This design was run with modified .lib files in place of the original ASAP7 PDK's. Gate delays, capacitances and power were changed (see the excerpt below), so these are not the results of the original ASAP7. The PDK's .lef, .gds and wire RC files are unchanged.

`src/rtl/soc_arbiter_ahb3_if.sv`:
```
// Bus bundle between AHB3-Lite masters, the soc_arbiter_ahb3 arbiter and the downstream decoder.
// The slave modport is the arbiter's view; the master modport is the surrounding environment.
interface soc_arbiter_ahb3_if #(
  parameter int MASTERS = 2,
  parameter int XLEN    = 32,
  parameter int PLEN    = 32
);
  localparam int SW = XLEN >> 3;

  logic [MASTERS-1:0]           m_hsel_i;
  logic [MASTERS-1:0][PLEN-1:0] m_haddr_i;
  logic [MASTERS-1:0][XLEN-1:0] m_hwdata_i;
  logic [MASTERS-1:0][XLEN-1:0] m_hrdata_o;
  logic [MASTERS-1:0]           m_hwrite_i;
  logic [MASTERS-1:0][2:0]      m_hsize_i;
  logic [MASTERS-1:0][2:0]      m_hburst_i;
  logic [MASTERS-1:0][SW-1:0]   m_hprot_i;
  logic [MASTERS-1:0][1:0]      m_htrans_i;
  logic [MASTERS-1:0]           m_hmastlock_i;
  logic [MASTERS-1:0]           m_hready_o;
  logic [MASTERS-1:0]           m_hresp_o;

  logic            s_hsel_o;
  logic [PLEN-1:0] s_haddr_o;
  logic [XLEN-1:0] s_hwdata_o;
  logic [XLEN-1:0] s_hrdata_i;
  logic            s_hwrite_o;
  logic [2:0]      s_hsize_o;
  logic [2:0]      s_hburst_o;
  logic [SW-1:0]   s_hprot_o;
  logic [1:0]      s_htrans_o;
  logic            s_hmastlock_o;
  logic            s_hready_i;
  logic            s_hresp_i;

  modport slave (
    input  m_hsel_i, m_haddr_i, m_hwdata_i, m_hwrite_i, m_hsize_i, m_hburst_i,
           m_hprot_i, m_htrans_i, m_hmastlock_i,
    output m_hrdata_o, m_hready_o, m_hresp_o,
    output s_hsel_o, s_haddr_o, s_hwdata_o, s_hwrite_o, s_hsize_o, s_hburst_o,
           s_hprot_o, s_htrans_o, s_hmastlock_o,
    input  s_hrdata_i, s_hready_i, s_hresp_i
  );

  modport master (
    output m_hsel_i, m_haddr_i, m_hwdata_i, m_hwrite_i, m_hsize_i, m_hburst_i,
           m_hprot_i, m_htrans_i, m_hmastlock_i,
    input  m_hrdata_o, m_hready_o, m_hresp_o,
    input  s_hsel_o, s_haddr_o, s_hwdata_o, s_hwrite_o, s_hsize_o, s_hburst_o,
           s_hprot_o, s_htrans_o, s_hmastlock_o,
    output s_hrdata_i, s_hready_i, s_hresp_i
  );
endinterface

```
`src/rtl/soc_arbiter_ahb3.sv`:
```
// Multi-master AHB3-Lite arbiter feeding the address decoder; holds grant across bursts and locks.
// Define SOC_ARB_AHB3_RR_EN for round-robin arbitration, otherwise fixed lowest-index priority.
module soc_arbiter_ahb3 #(
  parameter int MASTERS = 2,
  parameter int XLEN    = 32,
  parameter int PLEN    = 32
) (
  input  logic                clk_i,
  input  logic                rst_i,
  soc_arbiter_ahb3_if.slave   bus
);
  localparam int SW = XLEN >> 3;
  localparam int GW = (MASTERS > 1) ? $clog2(MASTERS) : 1;
  localparam logic [1:0] HTRANS_IDLE = 2'b00;

  logic [GW-1:0]      grant_q, grant_d;
  logic [GW-1:0]      dp_owner_q, dp_owner_d;
  logic               dp_valid_q, dp_valid_d;
  logic [GW-1:0]      nxt_grant;
  logic [MASTERS-1:0] req, others;
  logic               rel;
  logic [MASTERS-1:0] hready_v, hresp_v;

  logic [PLEN-1:0] haddr_g;
  logic [XLEN-1:0] hwdata_g;
  logic [SW-1:0]   hprot_g;

  always_comb begin
    req = '0;
    for (int i = 0; i < MASTERS; i++) begin
      req[i] = bus.m_hsel_i[i] & bus.m_htrans_i[i][1];
    end
    others = req;
    others[grant_q] = 1'b0;
    rel = (~bus.m_hsel_i[grant_q] | (bus.m_htrans_i[grant_q] == HTRANS_IDLE))
          & ~bus.m_hmastlock_i[grant_q];
  end

`ifdef SOC_ARB_AHB3_RR_EN
  // Scan downward so the closest requester after the current grant wins.
  always_comb begin
    logic [GW-1:0] cand;
    cand      = '0;
    nxt_grant = grant_q;
    for (int k = MASTERS - 1; k >= 1; k--) begin
      cand = GW'((int'(grant_q) + k) % MASTERS);
      if (others[cand]) nxt_grant = cand;
    end
  end
`else
  always_comb begin
    nxt_grant = grant_q;
    for (int k = MASTERS - 1; k >= 0; k--) begin
      if (others[k]) nxt_grant = GW'(k);
    end
  end
`endif

  always_comb begin
    grant_d    = grant_q;
    dp_owner_d = dp_owner_q;
    dp_valid_d = dp_valid_q;
    if (bus.s_hready_i) begin
      if (rel && (|others)) grant_d = nxt_grant;
      dp_owner_d = grant_q;
      dp_valid_d = req[grant_q];
    end
  end

  always_ff @(posedge clk_i or posedge rst_i) begin
    if (rst_i) begin
      grant_q    <= '0;
      dp_owner_q <= '0;
      dp_valid_q <= 1'b0;
    end else begin
      grant_q    <= grant_d;
      dp_owner_q <= dp_owner_d;
      dp_valid_q <= dp_valid_d;
    end
  end

  assign haddr_g  = bus.m_haddr_i[grant_q];
  assign hwdata_g = bus.m_hwdata_i[grant_q];
  assign hprot_g  = bus.m_hprot_i[grant_q];

  // Reset only needs to silence the qualifying fields; grant_q is 0 so the rest follow master 0.
  assign bus.s_hsel_o      = bus.m_hsel_i[grant_q] & ~rst_i;
  assign bus.s_htrans_o    = rst_i ? HTRANS_IDLE : bus.m_htrans_i[grant_q];
  assign bus.s_hmastlock_o = bus.m_hmastlock_i[grant_q] & ~rst_i;
  assign bus.s_haddr_o     = haddr_g;
  assign bus.s_hwdata_o    = hwdata_g;
  assign bus.s_hprot_o     = hprot_g;
  assign bus.s_hwrite_o    = bus.m_hwrite_i[grant_q];
  assign bus.s_hsize_o     = bus.m_hsize_i[grant_q];
  assign bus.s_hburst_o    = bus.m_hburst_i[grant_q];

  always_comb begin
    logic own;
    own      = 1'b0;
    hready_v = '0;
    hresp_v  = '0;
    for (int i = 0; i < MASTERS; i++) begin
      own = dp_valid_q && (dp_owner_q == GW'(i));
      if (rst_i) begin
        hready_v[i] = 1'b0;
      end else if ((grant_q == GW'(i)) || own) begin
        hready_v[i] = bus.s_hready_i;
      end else begin
        hready_v[i] = ~req[i];
      end
      hresp_v[i] = ~rst_i & own & bus.s_hresp_i;
    end
  end

  assign bus.m_hready_o = hready_v;
  assign bus.m_hresp_o  = hresp_v;
  assign bus.m_hrdata_o = {MASTERS{bus.s_hrdata_i}};

endmodule
```
`src/flat_wrapper.sv`:
```
// flat-port wrapper written by rule: the top's interface ports become plain ports
module soc_arbiter_ahb3_flat 
#(
  parameter int MASTERS = 2,
  parameter int XLEN    = 32,
  parameter int PLEN    = 32
)
  (clk_i, rst_i, bus_m_hsel_i, bus_m_haddr_i, bus_m_hwdata_i, bus_m_hwrite_i, bus_m_hsize_i, bus_m_hburst_i, bus_m_hprot_i, bus_m_htrans_i, bus_m_hmastlock_i, bus_m_hrdata_o, bus_m_hready_o, bus_m_hresp_o, bus_s_hsel_o, bus_s_haddr_o, bus_s_hwdata_o, bus_s_hwrite_o, bus_s_hsize_o, bus_s_hburst_o, bus_s_hprot_o, bus_s_htrans_o, bus_s_hmastlock_o, bus_s_hrdata_i, bus_s_hready_i, bus_s_hresp_i);
  soc_arbiter_ahb3_if #(.MASTERS(MASTERS), .XLEN(XLEN), .PLEN(PLEN)) bus_i ();
  input  logic clk_i;
  input  logic rst_i;
  input wire logic [$bits(bus_i.m_hsel_i)-1:0] bus_m_hsel_i;
  input wire logic [$bits(bus_i.m_haddr_i)-1:0] bus_m_haddr_i;
  input wire logic [$bits(bus_i.m_hwdata_i)-1:0] bus_m_hwdata_i;
  input wire logic [$bits(bus_i.m_hwrite_i)-1:0] bus_m_hwrite_i;
  input wire logic [$bits(bus_i.m_hsize_i)-1:0] bus_m_hsize_i;
  input wire logic [$bits(bus_i.m_hburst_i)-1:0] bus_m_hburst_i;
  input wire logic [$bits(bus_i.m_hprot_i)-1:0] bus_m_hprot_i;
  input wire logic [$bits(bus_i.m_htrans_i)-1:0] bus_m_htrans_i;
  input wire logic [$bits(bus_i.m_hmastlock_i)-1:0] bus_m_hmastlock_i;
  output wire logic [$bits(bus_i.m_hrdata_o)-1:0] bus_m_hrdata_o;
  output wire logic [$bits(bus_i.m_hready_o)-1:0] bus_m_hready_o;
  output wire logic [$bits(bus_i.m_hresp_o)-1:0] bus_m_hresp_o;
  output wire logic [$bits(bus_i.s_hsel_o)-1:0] bus_s_hsel_o;
  output wire logic [$bits(bus_i.s_haddr_o)-1:0] bus_s_haddr_o;
  output wire logic [$bits(bus_i.s_hwdata_o)-1:0] bus_s_hwdata_o;
  output wire logic [$bits(bus_i.s_hwrite_o)-1:0] bus_s_hwrite_o;
  output wire logic [$bits(bus_i.s_hsize_o)-1:0] bus_s_hsize_o;
  output wire logic [$bits(bus_i.s_hburst_o)-1:0] bus_s_hburst_o;
  output wire logic [$bits(bus_i.s_hprot_o)-1:0] bus_s_hprot_o;
  output wire logic [$bits(bus_i.s_htrans_o)-1:0] bus_s_htrans_o;
  output wire logic [$bits(bus_i.s_hmastlock_o)-1:0] bus_s_hmastlock_o;
  input wire logic [$bits(bus_i.s_hrdata_i)-1:0] bus_s_hrdata_i;
  input wire logic [$bits(bus_i.s_hready_i)-1:0] bus_s_hready_i;
  input wire logic [$bits(bus_i.s_hresp_i)-1:0] bus_s_hresp_i;
  assign bus_i.m_hsel_i = bus_m_hsel_i;
  assign bus_i.m_haddr_i = bus_m_haddr_i;
  assign bus_i.m_hwdata_i = bus_m_hwdata_i;
  assign bus_i.m_hwrite_i = bus_m_hwrite_i;
  assign bus_i.m_hsize_i = bus_m_hsize_i;
  assign bus_i.m_hburst_i = bus_m_hburst_i;
  assign bus_i.m_hprot_i = bus_m_hprot_i;
  assign bus_i.m_htrans_i = bus_m_htrans_i;
  assign bus_i.m_hmastlock_i = bus_m_hmastlock_i;
  assign bus_m_hrdata_o = bus_i.m_hrdata_o;
  assign bus_m_hready_o = bus_i.m_hready_o;
  assign bus_m_hresp_o = bus_i.m_hresp_o;
  assign bus_s_hsel_o = bus_i.s_hsel_o;
  assign bus_s_haddr_o = bus_i.s_haddr_o;
  assign bus_s_hwdata_o = bus_i.s_hwdata_o;
  assign bus_s_hwrite_o = bus_i.s_hwrite_o;
  assign bus_s_hsize_o = bus_i.s_hsize_o;
  assign bus_s_hburst_o = bus_i.s_hburst_o;
  assign bus_s_hprot_o = bus_i.s_hprot_o;
  assign bus_s_htrans_o = bus_i.s_htrans_o;
  assign bus_s_hmastlock_o = bus_i.s_hmastlock_o;
  assign bus_i.s_hrdata_i = bus_s_hrdata_i;
  assign bus_i.s_hready_i = bus_s_hready_i;
  assign bus_i.s_hresp_i = bus_s_hresp_i;
  soc_arbiter_ahb3 #(.MASTERS(MASTERS), .XLEN(XLEN), .PLEN(PLEN)) u_core (.clk_i(clk_i), .rst_i(rst_i), .bus(bus_i));
endmodule
```
`config.mk`:
```
export PLATFORM = asap7
export DESIGN_NAME = soc_arbiter_ahb3_flat
export DESIGN_NICKNAME = d
export VERILOG_FILES = /design/src/rtl/soc_arbiter_ahb3_if.sv /design/src/rtl/soc_arbiter_ahb3.sv /design/src/flat_wrapper.sv
export SDC_FILE = /design/constraint.sdc
export NUM_CORES = 1
export LEC_CHECK = 0
export BUFFER_PORTS_ARGS = -buffer_cell BUFx2_ASAP7_75t_R
export CAP_MARGIN = 0
export CORE_AREA = 0.8 0.8 11 11.2
export CORNER = TC
export DETAILED_ROUTE_END_ITERATION = 7
export DIE_AREA = 0 0 11.8 12
export GPL_TIMING_DRIVEN = 0
export PLACE_DENSITY = 0.69
export SLEW_MARGIN = 20
export SYNTH_ARGS = -nofsm -noshare
export SYNTH_HDL_FRONTEND = slang
export SYNTH_SLANG_ARGS = --single-unit
export TC_NLDM_LIB_FILES = /design/modified/asap7sc7p5t_AO_RVT_TT_nldm_211120.lib /design/modified/asap7sc7p5t_INVBUF_RVT_TT_nldm_220122.lib /design/modified/asap7sc7p5t_OA_RVT_TT_nldm_211120.lib /design/modified/asap7sc7p5t_SIMPLE_RVT_TT_nldm_211120.lib /design/modified/asap7sc7p5t_SEQ_RVT_TT_nldm_220123.lib
```
`constraint.sdc`:
```
# times in ps, capacitances in fF
create_clock -name clk_i -period 555 [get_ports clk_i]
set_clock_uncertainty 20 [all_clocks]
set_input_delay 27.75 -clock clk_i [delete_from_list [all_inputs] [get_ports clk_i]]
set_output_delay 27.75 -clock clk_i [all_outputs]
set_load 2 [all_outputs]
```
`asap7_excerpts/config.mk`:
```
# Some lines of asap7/config.mk
# A value set with ?= is a default, which the design's own settings replace.
export DONT_USE_CELLS          = *x1p*_ASAP7* *xp*_ASAP7*
export DONT_USE_CELLS          += SDF* ICG*
export MIN_ROUTING_LAYER       ?= M2
export MIN_CLK_ROUTING_LAYER   ?= M4
export MAX_ROUTING_LAYER       ?= M7
```
`asap7_excerpts/tech.lef`:
```
# Some lines of asap7/lef/asap7_tech_1x_201209.lef
LAYER M1
  TYPE ROUTING ;
  DIRECTION VERTICAL ;
  PITCH 0.036 ;
  WIDTH 0.018 ;
END M1
LAYER M2
  TYPE ROUTING ;
  DIRECTION HORIZONTAL ;
  WIDTH 0.018 ;
  PITCH 0.045 0.036 ;
END M2
LAYER M3
  TYPE ROUTING ;
  DIRECTION VERTICAL ;
  PITCH 0.036 ;
  WIDTH 0.018 ;
END M3
LAYER M4
  TYPE ROUTING ;
  DIRECTION HORIZONTAL ;
  PITCH 0.048 ;
  WIDTH 0.024 ;
END M4
LAYER M5
  TYPE ROUTING ;
  DIRECTION VERTICAL ;
  PITCH 0.048 ;
  WIDTH 0.024 ;
END M5
LAYER M6
  TYPE ROUTING ;
  DIRECTION HORIZONTAL ;
  PITCH 0.064 ;
  WIDTH 0.032 ;
END M6
LAYER M7
  TYPE ROUTING ;
  DIRECTION VERTICAL ;
  PITCH 0.064 ;
  WIDTH 0.032 ;
  TYPE ROUTING ;
  DIRECTION VERTICAL ;
END M7
# Some lines of asap7/lef/asap7sc7p5t_28_R_1x_220121a.lef
SITE asap7sc7p5t
  CLASS CORE ;
  SIZE 0.054 BY 0.270 ;
END asap7sc7p5t
```
`asap7_excerpts/setRC.tcl`:
```
# Some lines of asap7/setRC.tcl
# Resistance in kohm and capacitance in fF, per um of wire. Final timing uses extracted values instead.
set_layer_rc -layer M2 -resistance 4.62311E-02 -capacitance 1.84542E-01
set_layer_rc -layer M3 -resistance 3.63251E-02 -capacitance 1.53955E-01
set_layer_rc -layer M4 -resistance 2.03083E-02 -capacitance 1.89434E-01
set_layer_rc -layer M5 -resistance 1.93005E-02 -capacitance 1.71593E-01
set_layer_rc -layer M6 -resistance 1.18619E-02 -capacitance 1.76146E-01
set_layer_rc -layer M7 -resistance 1.25311E-02 -capacitance 1.47030E-01
set_wire_rc -signal -resistance 3.23151E-02 -capacitance 1.73323E-01
set_wire_rc -clock -resistance 5.13971E-02 -capacitance 1.44549E-01
```
`asap7_excerpts/modified/cells.lib`:
```
/* Modified .lib (not the original ASAP7 values) */
/* Excerpt of the modified library that the flow read. Cells: for some kinds of gate, the type with
   the most total area after synthesis of run 1. Some cells of the worst setup path after synthesis
   of run 1 are included. Some of that path's arcs have their delay table, with only the index
   points near the path's slews and loads. Where several tables fit an arc's edges, the slowest sets
   its delay; tables that set no delay on this path are left out. The other tables are samples, cut
   to their first index points. Units and nominal conditions, the same in each file, are given once.
   Everything else is left out. */
/* /design/modified/asap7sc7p5t_AO_RVT_TT_nldm_211120.lib (modified) */
library (asap7sc7p5t_AO_RVT_TT_nldm_211120) {
  delay_model : table_lookup;
  capacitive_load_unit (1,ff);
  leakage_power_unit : "1pW";
  time_unit : "1ps";
  voltage_unit : "1V";
  nom_voltage : 0.7;
  lu_table_template (delay_template_7x7_x1) {
    variable_1 : input_net_transition;
    variable_2 : total_output_net_capacitance;
  }
  power_lut_template (power_template_7x7_x1) {
    variable_1 : input_transition_time;
    variable_2 : total_output_net_capacitance;
  }
  cell (AO21x1_ASAP7_75t_R) {
    area : 0.08748;
    leakage_power () {
      value : 133.466;
    }
    pin (Y) {
      direction : output;
      function : "(A1 * A2) + (B)";
      internal_power () {
        related_pin : "B";
        when : "(!A1 * !A2)";
        rise_power (power_template_7x7_x1) {
          index_1 ("5, 10");
          index_2 ("0.72, 1.44");
          values ( \
            "0.0717611, 0.0746395", \
            "0.0688075, 0.0715233" \
          );
        }
      }
    }
    pin (A1) {
      direction : input;
      capacitance : 0.622748;
    }
    pin (A2) {
      direction : input;
      capacitance : 0.638422;
    }
    pin (B) {
      direction : input;
      capacitance : 0.639225;
    }
  }
  cell (AO21x2_ASAP7_75t_R) {
    area : 0.10206;
    pin (Y) {
      direction : output;
      function : "(A1 * A2) + (B)";
      timing () {
        related_pin : "A2";
        timing_sense : positive_unate;
        timing_type : combinational;
        cell_fall (delay_template_7x7_x1) {
          index_1 ("10, 20");
          index_2 ("1.44, 2.88, 5.76");
          values ( \
            "21.4624, 24.4479, 29.3938", \
            "24.0822, 27.0571, 31.9745" \
          );
        }
      }
    }
    pin (A1) {
      direction : input;
      capacitance : 0.6231;
    }
    pin (A2) {
      direction : input;
      capacitance : 0.640416;
    }
    pin (B) {
      direction : input;
      capacitance : 0.64114;
    }
  }
}
/* /design/modified/asap7sc7p5t_INVBUF_RVT_TT_nldm_220122.lib (modified) */
library (asap7sc7p5t_INVBUF_RVT_TT_nldm_211120) {
  lu_table_template (delay_template_7x7_x1) {
    variable_1 : input_net_transition;
    variable_2 : total_output_net_capacitance;
  }
  power_lut_template (power_template_7x7_x1) {
    variable_1 : input_transition_time;
    variable_2 : total_output_net_capacitance;
  }
  cell (BUFx2_ASAP7_75t_R) {
    area : 0.0729;
    leakage_power () {
      value : 129.605;
    }
    pin (Y) {
      direction : output;
      function : "A";
      timing () {
        related_pin : "A";
        timing_sense : positive_unate;
        timing_type : combinational;
        cell_rise (delay_template_7x7_x1) {
          index_1 ("5, 10, 20");
          index_2 ("1.44, 2.88, 5.76");
          values ( \
            "13.0257, 15.576, 20.1715", \
            "14.393, 16.8897, 21.5695", \
            "16.8779, 19.3914, 23.9667" \
          );
        }
      }
      internal_power () {
        related_pin : "A";
        rise_power (power_template_7x7_x1) {
          index_1 ("5, 10");
          index_2 ("1.44, 2.88, 5.76");
          values ( \
            "0.10949, 0.114726, 0.119454", \
            "0.107193, 0.111994, 0.117349" \
          );
        }
      }
    }
    pin (A) {
      direction : input;
      capacitance : 0.475508;
    }
  }
  cell (INVx1_ASAP7_75t_R) {
    area : 0.04374;
    leakage_power () {
      value : 50.1356;
    }
    pin (Y) {
      direction : output;
      function : "!A";
    }
    pin (A) {
      direction : input;
      capacitance : 0.582732;
    }
  }
  cell (INVx3_ASAP7_75t_R) {
    area : 0.0729;
    pin (Y) {
      direction : output;
      function : "!A";
      timing () {
        related_pin : "A";
        timing_sense : negative_unate;
        timing_type : combinational;
        cell_fall (delay_template_7x7_x1) {
          index_1 ("10, 20, 40");
          index_2 ("2.88, 5.76");
          values ( \
            "8.51254, 11.7133", \
            "11.2076, 15.2697", \
            "14.8125, 20.3899" \
          );
        }
      }
    }
    pin (A) {
      direction : input;
      capacitance : 1.66085;
    }
  }
}
/* /design/modified/asap7sc7p5t_OA_RVT_TT_nldm_211120.lib (modified) */
library (asap7sc7p5t_OA_RVT_TT_nldm_211120) {
  lu_table_template (delay_template_7x7_x1) {
    variable_1 : input_net_transition;
    variable_2 : total_output_net_capacitance;
  }
  cell (OA211x2_ASAP7_75t_R) {
    area : 0.11664;
    leakage_power () {
      value : 125.172;
    }
    pin (Y) {
      direction : output;
      function : "(A1 * B * C) + (A2 * B * C)";
      timing () {
        related_pin : "C";
        timing_sense : positive_unate;
        timing_type : combinational;
        when : "(A1 * A2 * B)";
        cell_fall (delay_template_7x7_x1) {
          index_1 ("10, 20");
          index_2 ("1.44, 2.88, 5.76");
          values ( \
            "36.7155, 40.5901, 46.7082", \
            "39.9988, 43.8692, 49.9589" \
          );
        }
      }
    }
    pin (A1) {
      direction : input;
      capacitance : 0.390474;
    }
    pin (A2) {
      direction : input;
      capacitance : 0.413526;
    }
    pin (B) {
      direction : input;
      capacitance : 0.31505;
    }
    pin (C) {
      direction : input;
      capacitance : 0.323563;
    }
  }
}
/* /design/modified/asap7sc7p5t_SIMPLE_RVT_TT_nldm_211120.lib (modified) */
library (asap7sc7p5t_SIMPLE_RVT_TT_nldm_211120) {
  lu_table_template (delay_template_7x7_x1) {
    variable_1 : input_net_transition;
    variable_2 : total_output_net_capacitance;
  }
  power_lut_template (power_template_7x7_x1) {
    variable_1 : input_transition_time;
    variable_2 : total_output_net_capacitance;
  }
  cell (AND2x2_ASAP7_75t_R) {
    area : 0.08748;
    leakage_power () {
      value : 92.8673;
    }
    pin (Y) {
      direction : output;
      function : "(A * B)";
      timing () {
        related_pin : "A";
        timing_sense : positive_unate;
        timing_type : combinational;
        cell_rise (delay_template_7x7_x1) {
          index_1 ("5, 10");
          index_2 ("1.44, 2.88");
          values ( \
            "15.5011, 18.3594", \
            "16.4673, 19.3171" \
          );
        }
      }
      internal_power () {
        related_pin : "B";
        rise_power (power_template_7x7_x1) {
          index_1 ("5, 10");
          index_2 ("1.44, 2.88, 5.76");
          values ( \
            "0.14358, 0.15008, 0.156736", \
            "0.140806, 0.147235, 0.154044" \
          );
        }
      }
    }
    pin (A) {
      direction : input;
      capacitance : 0.386661;
    }
    pin (B) {
      direction : input;
      capacitance : 0.421058;
    }
  }
  cell (NAND2x1_ASAP7_75t_R) {
    area : 0.08748;
    leakage_power () {
      value : 81.1996;
    }
    pin (Y) {
      direction : output;
      function : "(!A) + (!B)";
      timing () {
        related_pin : "A";
        timing_sense : negative_unate;
        timing_type : combinational;
        cell_rise (delay_template_7x7_x1) {
          index_1 ("5, 10");
          index_2 ("0.72, 1.44");
          values ( \
            "10.6884, 13.7415", \
            "12.4553, 15.6086" \
          );
        }
      }
    }
    pin (A) {
      direction : input;
      capacitance : 0.92087;
    }
    pin (B) {
      direction : input;
      capacitance : 0.921008;
    }
  }
  cell (NOR2x1_ASAP7_75t_R) {
    area : 0.08748;
    leakage_power () {
      value : 96.0135;
    }
    pin (Y) {
      direction : output;
      function : "(!A * !B)";
      timing () {
        related_pin : "A";
        timing_sense : negative_unate;
        timing_type : combinational;
        cell_rise (delay_template_7x7_x1) {
          index_1 ("5, 10");
          index_2 ("0.72, 1.44, 2.88");
          values ( \
            "8.64141, 11.2537, 16.3999", \
            "10.0414, 12.6743, 17.8473" \
          );
        }
      }
    }
    pin (A) {
      direction : input;
      capacitance : 1.12152;
    }
    pin (B) {
      direction : input;
      capacitance : 1.13924;
    }
  }
  cell (OR5x1_ASAP7_75t_R) {
    area : 0.11664;
    leakage_power () {
      value : 58.3848;
    }
    pin (Y) {
      direction : output;
      function : "(A) + (B) + (C) + (D) + (E)";
      timing () {
        related_pin : "D";
        timing_sense : positive_unate;
        timing_type : combinational;
        cell_fall (delay_template_7x7_x1) {
          index_1 ("10, 20, 40");
          index_2 ("0.72, 1.44");
          values ( \
            "54.9911, 60.4435", \
            "57.4162, 62.8471", \
            "61.6753, 67.1221" \
          );
        }
      }
    }
    pin (A) {
      direction : input;
      capacitance : 0.454662;
    }
    pin (B) {
      direction : input;
      capacitance : 0.413307;
    }
    pin (C) {
      direction : input;
      capacitance : 0.411845;
    }
    pin (D) {
      direction : input;
      capacitance : 0.4124;
    }
    pin (E) {
      direction : input;
      capacitance : 0.445231;
    }
  }
  cell (TIEHIx1_ASAP7_75t_R) {
    area : 0.04374;
    leakage_power () {
      value : 0.552405;
    }
    pin (H) {
      direction : output;
      function : "1";
    }
  }
}
/* /design/modified/asap7sc7p5t_SEQ_RVT_TT_nldm_220123.lib (modified) */
library (asap7sc7p5t_SEQ_RVT_TT_nldm_220123) {
  lu_table_template (delay_template_7x7) {
    variable_1 : input_net_transition;
    variable_2 : total_output_net_capacitance;
  }
  cell (DFFASRHQNx1_ASAP7_75t_R) {
    area : 0.37908;
    leakage_power () {
      value : 340.495;
    }
    pin (QN) {
      direction : output;
      function : "IQN";
      timing () {
        related_pin : "CLK";
        timing_sense : non_unate;
        timing_type : rising_edge;
        cell_rise (delay_template_7x7) {
          index_1 ("5, 10, 20");
          index_2 ("1.44, 2.88, 5.76, 11.52");
          values ( \
            "37.2719, 42.9011, 52.2117, 68.2354", \
            "38.4091, 44.0421, 53.3533, 69.3772", \
            "40.6351, 46.262, 55.57, 71.6074" \
          );
        }
      }
    }
    pin (CLK) {
      direction : input;
      capacitance : 0.421238;
    }
    pin (D) {
      direction : input;
      capacitance : 0.511128;
    }
    pin (RESETN) {
      direction : input;
      capacitance : 0.673209;
    }
    pin (SETN) {
      direction : input;
      capacitance : 0.9823;
    }
    ff (IQN,IQNN) {
      clear : "!SETN";
      clocked_on : "CLK";
      next_state : "!D";
      preset : "!RESETN";
    }
  }
}
```
# results with the modified .lib
# Yosys cells after proc, flatten, opt, wreduce, memory -nomap -nowiden
# Index checks and enable logic that the tools add are counted.
[classes] muxes=29 n_reduce_logical=10 n_bitwise=19 n_lt_le_gt_ge=2
[op_table] op="$mux 32" n=4
[op_table] op="$mux 1" n=15
[op_table] op="$mux 3" n=4
[op_table] op="$and 1x1->1" n=9
[op_table] op="$mux 4" n=2
[op_table] op="$not 1->1" n=7
[op_table] op="$mux 2" n=3
[op_table] op="$logic_and 1x1->1" n=4
[op_table] op="$reduce_and 3->1" n=1
[op_table] op="$and 2x2->2" n=1
[op_table] op="$logic_not 2->1" n=1
[op_table] op="$logic_or 1x1->1" n=2
[op_table] op="$lt 1x2->1 const B" n=1
[op_table] op="$not 2->2" n=1
[op_table] op="$reduce_bool 2->1" n=1
[op_table] op="$reduce_or 2->1" n=1
[op_table] op="$demux 1 s1" n=1
[op_table] op="$ge 1x1->1 const B" n=1
[op_table] op="$or 1x1->1" n=1
[totals] reg_bits=3

# Logic depth before layout (Yosys ltp)
# Gate-level depths: netlist of run 1.
[logic_depth] depth_word=9 ltp_mapped=5 depth_no_buf=4

# Worst setup path before layout of run 1
# No wires, ideal clock.
[synth_path] path_type="reg-to-reg" from="register u_core.grant_q" to="register u_core.grant_q" period_less_slack_ps=202.7 stages_incl_launch_ff=5 arrival_ps=177.5 slack_ps=352.3 required_ps=529.7 path_buffers=0 cell_sequence="DFFASRHQNx1 > INVx3 > OA211x2 > OR5x1 > AO21x2"
[synth_between] elab_chain_len=9 elab_cells_between_ends=23
[synth_rtl] item="start, declared" line="soc_arbiter_ahb3.sv:16" text="logic [GW-1:0] grant_q, grant_d;"
[synth_rtl] item="start signal, assigned" line="soc_arbiter_ahb3.sv:76" text="grant_q <= grant_d;"
[synth_rtl] item="$lt 1x2->1 (implied by the code) / $ge 1x1->1 (equally long branches)" line="soc_arbiter_ahb3.sv:34" text="others[grant_q] = 1'b0;"
[synth_rtl] item="$logic_and 1x1->1 (implied by the code)" line="soc_arbiter_ahb3.sv:34"
[synth_rtl] item="$mux 1 (implied by the code)" line="soc_arbiter_ahb3.sv:34"
[synth_rtl] item="$demux 1 s1" line="soc_arbiter_ahb3.sv:34"
[synth_rtl] item="$not 2->2 (no source line)"
[synth_rtl] item="$and 2x2->2 (no source line)"
[synth_rtl] item="$reduce_or 2->1" line="soc_arbiter_ahb3.sv:64" text="if (rel && (|others)) grant_d = nxt_grant;"
[synth_rtl] item="$logic_and 1x1->1" line="soc_arbiter_ahb3.sv:64"
[synth_rtl] item="$reduce_and 3->1 (no source line)"
# Several ways; a longest one is shown, not always the timed one. The select of a mux whose other input is x is not followed.
# A chain may end at the register's enable or synchronous reset.

# Worst setup path in the final report of run 1
[layout_path] from="register u_core.grant_q" to="output port bus_m_hready_o[0]"
[layout_between] elab_chain_len=4
[layout_rtl] item="$not 1->1" line="soc_arbiter_ahb3.sv:106" text="end else if ((grant_q == GW'(i)) || own) begin"
[layout_rtl] item="$logic_or 1x1->1" line="soc_arbiter_ahb3.sv:106"
[layout_rtl] item="$mux 1" line="soc_arbiter_ahb3.sv:106"
[layout_rtl] item="$mux 1" line="soc_arbiter_ahb3.sv:104" text="if (rst_i) begin"
[layout_rtl] item="end, declared" line="flat_wrapper.sv:22" text="output wire logic [$bits(bus_i.m_hready_o)-1:0] bus_m_hready_o;"
# No other way between the ends.

# Use of the excerpt's cells after synthesis of run 1
[synth_cells_by_type] lib_cell="AND2x2" n=79 total_area_um2=6.911
[synth_cells_by_type] lib_cell="AO21x1" n=78 total_area_um2=6.823
[synth_cells_by_type] lib_cell="BUFx2" n=83 total_area_um2=6.051
[synth_cells_by_type] lib_cell="DFFASRHQNx1" n=3 total_area_um2=1.137
[synth_cells_by_type] lib_cell="OA211x2" n=5 total_area_um2=0.583
[synth_cells_by_type] lib_cell="NAND2x1" n=6 total_area_um2=0.525
[synth_cells_by_type] lib_cell="INVx1" n=8 total_area_um2=0.350
[synth_cells_by_type] lib_cell="OR5x1" n=1 total_area_um2=0.117
[synth_cells_by_type] lib_cell="AO21x2" n=1 total_area_um2=0.102
[synth_cells_by_type] lib_cell="NOR2x1" n=1 total_area_um2=0.087
[synth_cells_by_type] lib_cell="INVx3" n=1 total_area_um2=0.073
[synth_cells_by_type] lib_cell="TIEHIx1" n=1 total_area_um2=0.044
[synth_cells_by_type] lib_cell="types not in the excerpt (7)" n=12 total_area_um2=1.196
[synth_cells_by_type] lib_cell="all cells" n=279 total_area_um2=23.999

# Worst setup path after synthesis of run 1, arc by arc
# No wires, ideal clock.
[synth_path_start] path_type="reg-to-reg" launch_clk_at_ps=0.0
[synth_arcs] lib_cell="DFFASRHQNx1" arc="CLK -> QN" edge_in_out="rise -> rise" input_transition_ps=0.0 fanout=6 load_fF=4.31 cell_delay_ps=46.4 out_arrival_ps=46.4
[synth_arcs] lib_cell="INVx3" arc="A -> Y" edge_in_out="rise -> fall" input_transition_ps=33.8 fanout=10 load_fF=5.00 cell_delay_ps=17.5 out_arrival_ps=63.9
[synth_arcs] lib_cell="OA211x2" arc="C -> Y" edge_in_out="fall -> fall" input_transition_ps=19.5 fanout=1 load_fF=0.41 cell_delay_ps=37.1 out_arrival_ps=100.9
[synth_arcs] lib_cell="OR5x1" arc="D -> Y" edge_in_out="fall -> fall" input_transition_ps=11.5 fanout=1 load_fF=0.64 cell_delay_ps=54.7 out_arrival_ps=155.7
[synth_arcs] lib_cell="AO21x2" arc="A2 -> Y" edge_in_out="fall -> fall" input_transition_ps=18.7 fanout=1 load_fF=0.51 cell_delay_ps=21.8 out_arrival_ps=177.5
[synth_path_end] arrival_ps=177.5 required_ps=529.7 slack_ps=352.3

# results with the modified .lib
==> impl_metrics.csv, run 1 <==
group,metric,value,unit
outcome,status,"finished clean",
clock_tree,clk_pin_slew,7,ps
route,vias_per_cell,5.43,
floorplanning,row_count,38,
clock_tree,ctsLongestPathBuffers,2,
floorplanning,ioPinCount,341,
placement,dp_hpwl,1010,um
timing,rsz0062_at_grt,"no",
route,detail-route-antenna-nets,0,
clock_tree,clk_latency,25,ps
placement,place_area,48.8,um2
logic_synthesis,yosysWarnings,1,
route,route.m4.wl,196,um
power_and_ir_drop,p_clk_share,2.5,%
logic_synthesis,ys_types,19,
floorplanning,die_h,12,um
finish,final_area,49.0,um2
power_and_ir_drop,power.net_switching,0.172,mW
setup_path,cp-start-kind,"flop",
placement,io_buffers,308,
timing,setup_viol,0,
timing,slew-limit-headroom,84.9,%
setup_path,r2r_end,"u_core.grant_q",
placement,pre_cts_ws,332,ps
finish,area_growth,104,%
timing,max_clock_freq,4.01,GHz
timing,fin_crit_sh,44.9,%
setup_path,r2r_slack,337,ps
finish,final_common_cell,"BUFx2",
finish,drive_gt1_share,81.8,%
setup_path,end_kind,"output pin",
route,wl_m2,340,um
power_and_ir_drop,power.internal,0.148,mW
timing,period_needed,249,ps
finish,layout.nets,788,
clock_tree,clock_sinks,3,
setup_path,reg2reg_from,"u_core.grant_q",
setup_path,crit_type,"flop to output pin",
route,drt_first_iter_violations,62,
route,vias,3631,
placement,dp_cells,665,
setup_path,startpoint,"u_core.grant_q",
setup_path,rr_worst_depth,4,
finish,antenna_cells,0,
finish,utilization,47.1,%
floorplanning,dieArea,142,um2
timing,holdWs,4.52,ps
power_and_ir_drop,ir_drop,2.34,mV
setup_path,crit_fanout,10,
global_route,grt-ovfl-total,0,
setup_path,crit_end,"bus_m_hready_o[0]",
placement,place_congestion,0.563,
power_and_ir_drop,combPwrFrac,94.5,%
logic_synthesis,ys_ff_latch,3,
timing,finalSetupTns,0,ps
timing,worstMarginPinSlew,48.2,ps
finish,fin_cells,669,
route,wirelength,1100,um
global_route,grt_use_total,8.76,%
logic_synthesis,ys_seq_area_share,4.74,%
floorplanning,core-area,104,um2
power_and_ir_drop,p_per_area,6520,nW/um2
timing,finalMaxSlewViolations,0,
timing,finalHoldViolCount,0,
clock_tree,numCtsBuffers,3,
global_route,first_global_vias,3894,
route,wl_m3,421,um
timing,fin_ws,306,ps
clock_tree,cts-resized-gates,0,
power_and_ir_drop,p_leak,39.1,nW
floorplanning,die_x,11.8,um
run,maxCapViolCount,0,
power_and_ir_drop,pwr-share-seq,3.1,%
route,drc,0,
setup_path,cp_data_required_time,507,ps
clock_tree,cts_hold_buf,0,
clock_tree,cts-root-buf,"BUFx2",
logic_synthesis,avgSynthCellArea,0.0860,um2
global_route,grt_max_degree,11,
route,wire_per_inst,1.65,um
finish,final_cell_mix,"BUFx2, AND2x2, AO21x1, INVx1, NAND2x1",
clock_tree,cts_setup_buffers,0,
power_and_ir_drop,switching_share,53.7,%
route,dr.pass1.iters,3,
clock_tree,cts_tree,"built",
hold_path,hold_path_class,"input pin to async pin",
logic_synthesis,syn_inst,279,
global_route,grt_pass1_wl,1680,um
floorplanning,start_util,23.0,%
power_and_ir_drop,power,0.320,mW
setup_path,arrival,202,ps
logic_synthesis,synth_area,24.0,um2
clock_tree,h-tree-depth,1,
[critical path: stages (launching register included)]
cell         delay (ps)
DFFASRHQNx1          52
BUFx2                31
AO21x1               21
NAND2x1               9
OA211x2              33
BUFx2                14
BUFx2                15
[synthesized netlist by cell type, drive strengths merged]
master / number / area share [%]
AND4: 1 / 0.43
OR3: 1 / 0.36
NAND2: 6 / 2.2
AO21: 79 / 29
AOI21: 1 / 0.49
OA211: 5 / 2.4
AND5: 1 / 0.49
OR5: 1 / 0.49
OR4: 1 / 0.43
AND2: 79 / 29
AND3: 3 / 1.1
TIEHI: 1 / 0.18
INV: 9 / 1.8
BUF: 83 / 25
DFFASRHQN: 3 / 4.7
NOR2: 1 / 0.36
OA21: 4 / 1.7
[worst min-delay path by stage]
stage | from | to | cells after the start
finish | rst_i | u_core.grant_q | 2
global route | rst_i | u_core.grant_q | 2
CTS | rst_i | u_core.dp_owner_q | 2
detailed placement | rst_i | u_core.dp_valid_q | 2
global placement | rst_i | u_core.dp_owner_q | 2
floorplan | rst_i | u_core.dp_owner_q | 1
[power groups by stage]
stage	sequential [mW]	clock, mW	combinational (mW)
finish	0.00982	0.00792	0.302
global route	0.0102	0.00835	0.319
CTS	0.00985	0.00803	0.306
detailed placement	0.00986	0	0.305
global placement	0.00977	0	0.303
floorplan	0.00912	0	0.207
[cell families (layout without fill, tap and decap cells)]
family / Yosys count / count (layout) / share of synthesized area [%]
AO/OA/AOI/OAI: 89 / 89 / 33.5
buffers and inverters: 92 / 404 / 27.0
flip-flops: 3 / 3 / 4.74
other: 1 / 3 / 0.182
AND/OR/NAND/NOR: 94 / 94 / 34.6
[flip-flops by register name, summed over array words and instances (netlist names)]
register	count
u_core.dp_owner_q	1
u_core.dp_valid_q	1
u_core.grant_q	1
[area by class of cell]
cell class / count / area, um2
inverters: 9 / 0.423
well taps: 76 / 2.22
tie cells: 3 / 0.131
repair buffers: 308 / 22.5
plain buffers: 83 / 6.05
fillers: 614 / 55.1
multi-input cells: 183 / 16.3
flip-flops and latches: 3 / 1.14
clock buffers: 4 / 0.292
[routing by layer]
| metal | up-vias | global-route usage [%] | part of all wire (%) |
|---|---|---|---|
| M4 | 185 | 5.75 | 18 |
| M6 | 0 | 0 | 0 |
| M2 | 1573 | 16.3 | 31 |
| M5 | 0 | 6.06 | 13 |
| M7 | - | 0 | 0 |
| M3 | 397 | 15.5 | 38 |
| M1 | 1476 | - | - |
(Power assumes the default switching activity.)
==> run 2: changes to the inputs <==
CORE_AREA = 0.8 0.8 10.9 11.1   (was 0.8 0.8 11 11.2)
DIE_AREA = 0 0 11.7 11.9   (was 0 0 11.8 12)
PLACE_DENSITY = 0.7   (was 0.69)
clock period = 260 ps   (was 555 ps; I/O delays follow)
# results with the modified .lib
==> impl_metrics.csv, run 2 (synthesis results as in run 1) <==
group,metric,value,unit
route,vias,3651,
clock_tree,clk_latency,25,ps
global_route,grt_use_total,8.86,%
floorplanning,ioPinCount,341,
route,detail-route-antenna-nets,0,
floorplanning,die_x,11.7,um
setup_path,path_cells,"INVx3 -> BUFx2 -> BUFx2 -> AO21x1 -> BUFx2",
global_route,grt_max_degree,11,
floorplanning,core-area,103,um2
placement,io_buffers,308,
global_route,first_global_vias,3849,
clock_tree,cts_tree,"built",
timing,worstMarginPinSlew,48.9,ps
finish,final_cell_mix,"BUFx2, AND2x2, AO21x1, INVx1, NAND2x1",
setup_path,crit_type,"flop to output pin",
clock_tree,cts_setup_buffers,0,
placement,place_congestion,0.566,
finish,fin_cells,671,
placement,place_area,48.8,um2
run,maxCapViolCount,0,
setup_path,crit_fanout,10,
timing,finalHoldViolCount,0,
finish,final_area,49.2,um2
setup_path,rr_worst_depth,4,
placement,dp_cells,665,
placement,dp_hpwl,1020,um
power_and_ir_drop,p_per_area,13800,nW/um2
power_and_ir_drop,power.internal,0.317,mW
setup_path,r2r_end,"u_core.grant_q",
timing,slew-limit-headroom,84.7,%
route,vias_per_cell,5.44,
finish,antenna_cells,0,
setup_path,worst-path-buf-inv,4,
outcome,status,"finished clean",
setup_path,crit_path_top_delay_cell,"DFFASRHQNx1",
timing,setup_viol,0,
finish,area_growth,105,%
floorplanning,die_h,11.9,um
floorplanning,dieArea,139,um2
power_and_ir_drop,pwr-share-seq,3.0,%
route,dr.pass1.iters,3,
power_and_ir_drop,switching_share,53.5,%
setup_path,cp_top_family,"buffers and inverters",
power_and_ir_drop,ir_drop,4.40,mV
power_and_ir_drop,power.net_switching,0.365,mW
setup_path,cpMostUsedCell,"BUFx2",
route,drt_first_iter_violations,76,
finish,reg_top3,"u_core.dp_owner_q: 1 flops, u_core.dp_valid_q: 1 flops, u_core.grant_q: 1 flops",
timing,fin_crit_sh,89.2,%
timing,holdWs,2.32,ps
finish,drive_gt1_share,81.8,%
global_route,grt-ovfl-total,0,
setup_path,cp-start-kind,"flop",
finish,layout.nets,790,
route,drc,0,
timing,finalSetupTns,0,ps
setup_path,r2r_slack,44,ps
timing,period_needed,232,ps
global_route,grt_pass1_wl,1640,um
setup_path,cp_data_required_time,227,ps
clock_tree,clock_sinks,3,
power_and_ir_drop,p_clk_share,2.4,%
clock_tree,numCtsBuffers,3,
timing,rsz0062_at_grt,"no",
finish,fill_cells,618,
setup_path,max_stage_delay,51,ps
placement,pre_cts_ws,43.2,ps
floorplanning,start_util,23.3,%
hold_path,hold_path_class,"input pin to async pin",
setup_path,end_kind,"output pin",
timing,fin_ws,28.1,ps
power_and_ir_drop,power,0.681,mW
setup_path,arrival,199,ps
clock_tree,cts_hold_buf,2,
timing,max_clock_freq,4.31,GHz
clock_tree,h-tree-depth,1,
clock_tree,cts-root-buf,"BUFx2",
route,wirelength,1100,um
floorplanning,row_count,38,
clock_tree,cts-resized-gates,0,
timing,finalMaxSlewViolations,0,
clock_tree,clk_pin_slew,7,ps
clock_tree,ctsLongestPathBuffers,2,
power_and_ir_drop,p_leak,39.2,nW
power_and_ir_drop,combPwrFrac,94.6,%
finish,final_common_cell,"BUFx2",
route,wire_per_inst,1.63,um
setup_path,reg2reg_from,"u_core.grant_q",
finish,utilization,47.7,%
## run 2: final cells by class
cell class	count	area, um2	area share [%]
Timing Repair Buffer	310	22.6	45.9
Multi-Input combinational cell	183	16.3	33.2
Buffer	83	6.05	12.3
Tap cell	76	2.22	4.51
Sequential cell	3	1.14	2.31
Inverter	9	0.423	0.860
Clock buffer	4	0.292	0.593
Tie cell	3	0.131	0.267
## run 2: routing by layer
| metal | wire [um] | part of all wire [%] | GRT usage (%) | vias up |
|---|---|---|---|---|
| M7 | 0 | 0 | 0 | - |
| M6 | 0 | 0 | 0 | 0 |
| M5 | 167 | 15 | 6.40 | 0 |
| M4 | 182 | 17 | 5.18 | 198 |
| M3 | 393 | 36 | 14.7 | 387 |
| M2 | 354 | 32 | 18.1 | 1586 |
| M1 | - | - | - | 1480 |
## run 2: worst max-delay path by stage
stage	from	endpoint	slack [ps]	cells after the start
2_1_floorplan	u_core.grant_q	u_core.grant_q	57	4
3_3_place_gp	u_core.grant_q	u_core.grant_q	44	4
3_5_place_dp	u_core.grant_q	u_core.grant_q	43	4
4_1_cts	u_core.grant_q	bus_m_hready_o[0]	26	6
5_1_grt	u_core.grant_q	bus_m_hready_o[0]	18	6
6_report	u_core.grant_q	bus_s_haddr_o[14]	28	5
## run 2: power by group through the flow
stage	clock (mW)	sequential (mW)	combinational, mW
2_1_floorplan	0	0.0195	0.443
3_3_place_gp	0	0.0207	0.646
3_5_place_dp	0	0.0207	0.650
4_1_cts	0.0162	0.0207	0.653
5_1_grt	0.0173	0.0214	0.683
6_report	0.0162	0.0207	0.644
## run 2: worst reg2reg max path, stage by stage, from the launching register on
cell         delay (ps)
DFFASRHQNx1          50
INVx3                24
OA211x2              41
OR5x1                55
AO21x2               22
==> run 3: changes to the inputs <==
CORE_AREA = 0.8 0.8 11 11.2   (was 0.8 0.8 10.9 11.1)
DIE_AREA = 0 0 11.8 12   (was 0 0 11.7 11.9)
PLACE_DENSITY = 0.69   (was 0.7)
clock period = 275 ps   (was 260 ps; I/O delays follow)
# results with the modified .lib
==> impl_metrics.csv, run 3 (synthesis results as in run 1) <==
group,metric,value,unit
route,drc,0,
finish,layout.nets,790,
global_route,grt_pass1_wl,1670,um
power_and_ir_drop,power.net_switching,0.347,mW
floorplanning,start_util,23.0,%
power_and_ir_drop,power,0.646,mW
timing,worstMarginPinSlew,48.1,ps
finish,antenna_cells,0,
timing,rsz0062_at_grt,"no",
finish,final_cell_mix,"BUFx2, AND2x2, AO21x1, INVx1, NAND2x1",
timing,max_clock_freq,4.25,GHz
hold_path,hold_path_class,"input pin to async pin",
placement,place_congestion,0.563,
global_route,grt-ovfl-total,0,
power_and_ir_drop,switching_share,53.7,%
timing,fin_crit_sh,85.7,%
placement,io_buffers,308,
finish,area_growth,105,%
setup_path,crit_fanout,10,
route,drt_first_iter_violations,53,
finish,reg_top3,"u_core.dp_owner_q: 1 flops, u_core.dp_valid_q: 1 flops, u_core.grant_q: 1 flops",
setup_path,end_kind,"output pin",
clock_tree,clk_latency,25,ps
setup_path,cp_top_family,"buffers and inverters",
outcome,status,"finished clean",
setup_path,crit_path_top_delay_cell,"DFFASRHQNx1",
clock_tree,cts_tree,"built",
floorplanning,ioPinCount,341,
setup_path,cpMostUsedCell,"BUFx2",
timing,holdWs,3.06,ps
power_and_ir_drop,p_leak,39.2,nW
route,dr.pass1.iters,3,
finish,drive_gt1_share,81.8,%
route,wire_per_inst,1.64,um
setup_path,rr_worst_depth,4,
setup_path,r2r_slack,57,ps
power_and_ir_drop,p_clk_share,2.5,%
power_and_ir_drop,power.internal,0.299,mW
route,vias_per_cell,5.42,
clock_tree,clk_pin_slew,7,ps
route,route.m4.wl,195,um
timing,setup_viol,0,
clock_tree,h-tree-depth,1,
power_and_ir_drop,ir_drop,4.72,mV
setup_path,crit_type,"flop to output pin",
setup_path,cp_data_required_time,241,ps
global_route,first_global_vias,3904,
placement,dp_hpwl,1010,um
clock_tree,cts_hold_buf,2,
power_and_ir_drop,combPwrFrac,94.4,%
setup_path,max_stage_delay,52,ps
clock_tree,numCtsBuffers,3,
global_route,grt_use_total,8.74,%
timing,finalSetupTns,0,ps
clock_tree,clock_sinks,3,
setup_path,r2r_end,"u_core.grant_q",
timing,finalMaxSlewViolations,0,
setup_path,reg2reg_from,"u_core.grant_q",
floorplanning,row_count,38,
floorplanning,core-area,104,um2
setup_path,cp-start-kind,"flop",
route,wl_m3,422,um
clock_tree,ctsLongestPathBuffers,2,
power_and_ir_drop,pwr-share-seq,3.1,%
power_and_ir_drop,p_per_area,13100,nW/um2
route,wirelength,1100,um
setup_path,arrival,202,ps
finish,final_common_cell,"BUFx2",
placement,place_area,48.8,um2
floorplanning,dieArea,142,um2
finish,final_area,49.2,um2
route,wl_m2,339,um
timing,slew-limit-headroom,85.0,%
clock_tree,cts-root-buf,"BUFx2",
timing,finalHoldViolCount,0,
run,maxCapViolCount,0,
timing,period_needed,236,ps
route,detail-route-antenna-nets,0,
floorplanning,die_h,12,um
clock_tree,cts-resized-gates,0,
setup_path,worst-path-buf-inv,3,
route,vias,3640,
clock_tree,cts_setup_buffers,0,
global_route,grt_max_degree,11,
floorplanning,die_x,11.8,um
setup_path,path_cells,"BUFx2 -> AO21x1 -> NAND2x1 -> OA211x2 -> BUFx2 -> BUFx2",
[run 3: routing by layer]
metal | part of all wire (%) | track usage [%]
M7 | 0 | 0
M6 | 0 | 0
M5 | 13 | 6.06
M4 | 18 | 5.78
M3 | 38 | 15.5
M2 | 31 | 16.3
[run 3: how the worst max path moves through the flow]
stage / startpoint / end / slack [ps] / cells past startpoint
after floorplan: u_core.grant_q / u_core.grant_q / 72 / 4
after global placement: u_core.grant_q / u_core.grant_q / 56 / 4
after detailed placement: u_core.grant_q / u_core.grant_q / 56 / 4
after CTS: u_core.grant_q / bus_m_hready_o[0] / 39 / 6
after global routing: u_core.grant_q / bus_s_haddr_o[20] / 33 / 5
final: u_core.grant_q / bus_m_hready_o[0] / 39 / 6
[run 3: through the flow]
| stage | util, % | cells | setup slack (ps) |
|---|---|---|---|
| 2_1_floorplan | - | 281 | 72.3 |
| 3_3_place_gp | 46.8 | 665 | 56.1 |
| 3_5_place_dp | 46.8 | 665 | 55.9 |
| 4_1_cts | 47.2 | 671 | 38.5 |
| 5_1_grt | 47.2 | 671 | 32.7 |
| 6_report | 47.2 | 671 | 39.4 |
[run 3: final cells by class]
cell class | count | area, um2
timing repair buffer | 310 | 22.6
tie | 3 | 0.131
multi-input combinational | 183 | 16.3
tap | 76 | 2.22
inverter | 9 | 0.423
fill | 614 | 55.0
clock buffer | 4 | 0.292
buffer | 83 | 6.05
sequential | 3 | 1.14
[run 3: power groups by stage]
stage / sequential (mW) / combinational (mW) / clock, mW
after detailed placement: 0.0199 / 0.615 / 0
after global routing: 0.0206 / 0.644 / 0.0168
after floorplan: 0.0184 / 0.419 / 0
final: 0.0199 / 0.610 / 0.0160
after global placement: 0.0197 / 0.612 / 0
after CTS: 0.0199 / 0.617 / 0.0162
[run 3: worst reg2reg max path, stage by stage (launching register included)]
cell         delay, ps
DFFASRHQNx1         52
INVx3               24
OA211x2             41
OR5x1               55
AO21x2              22
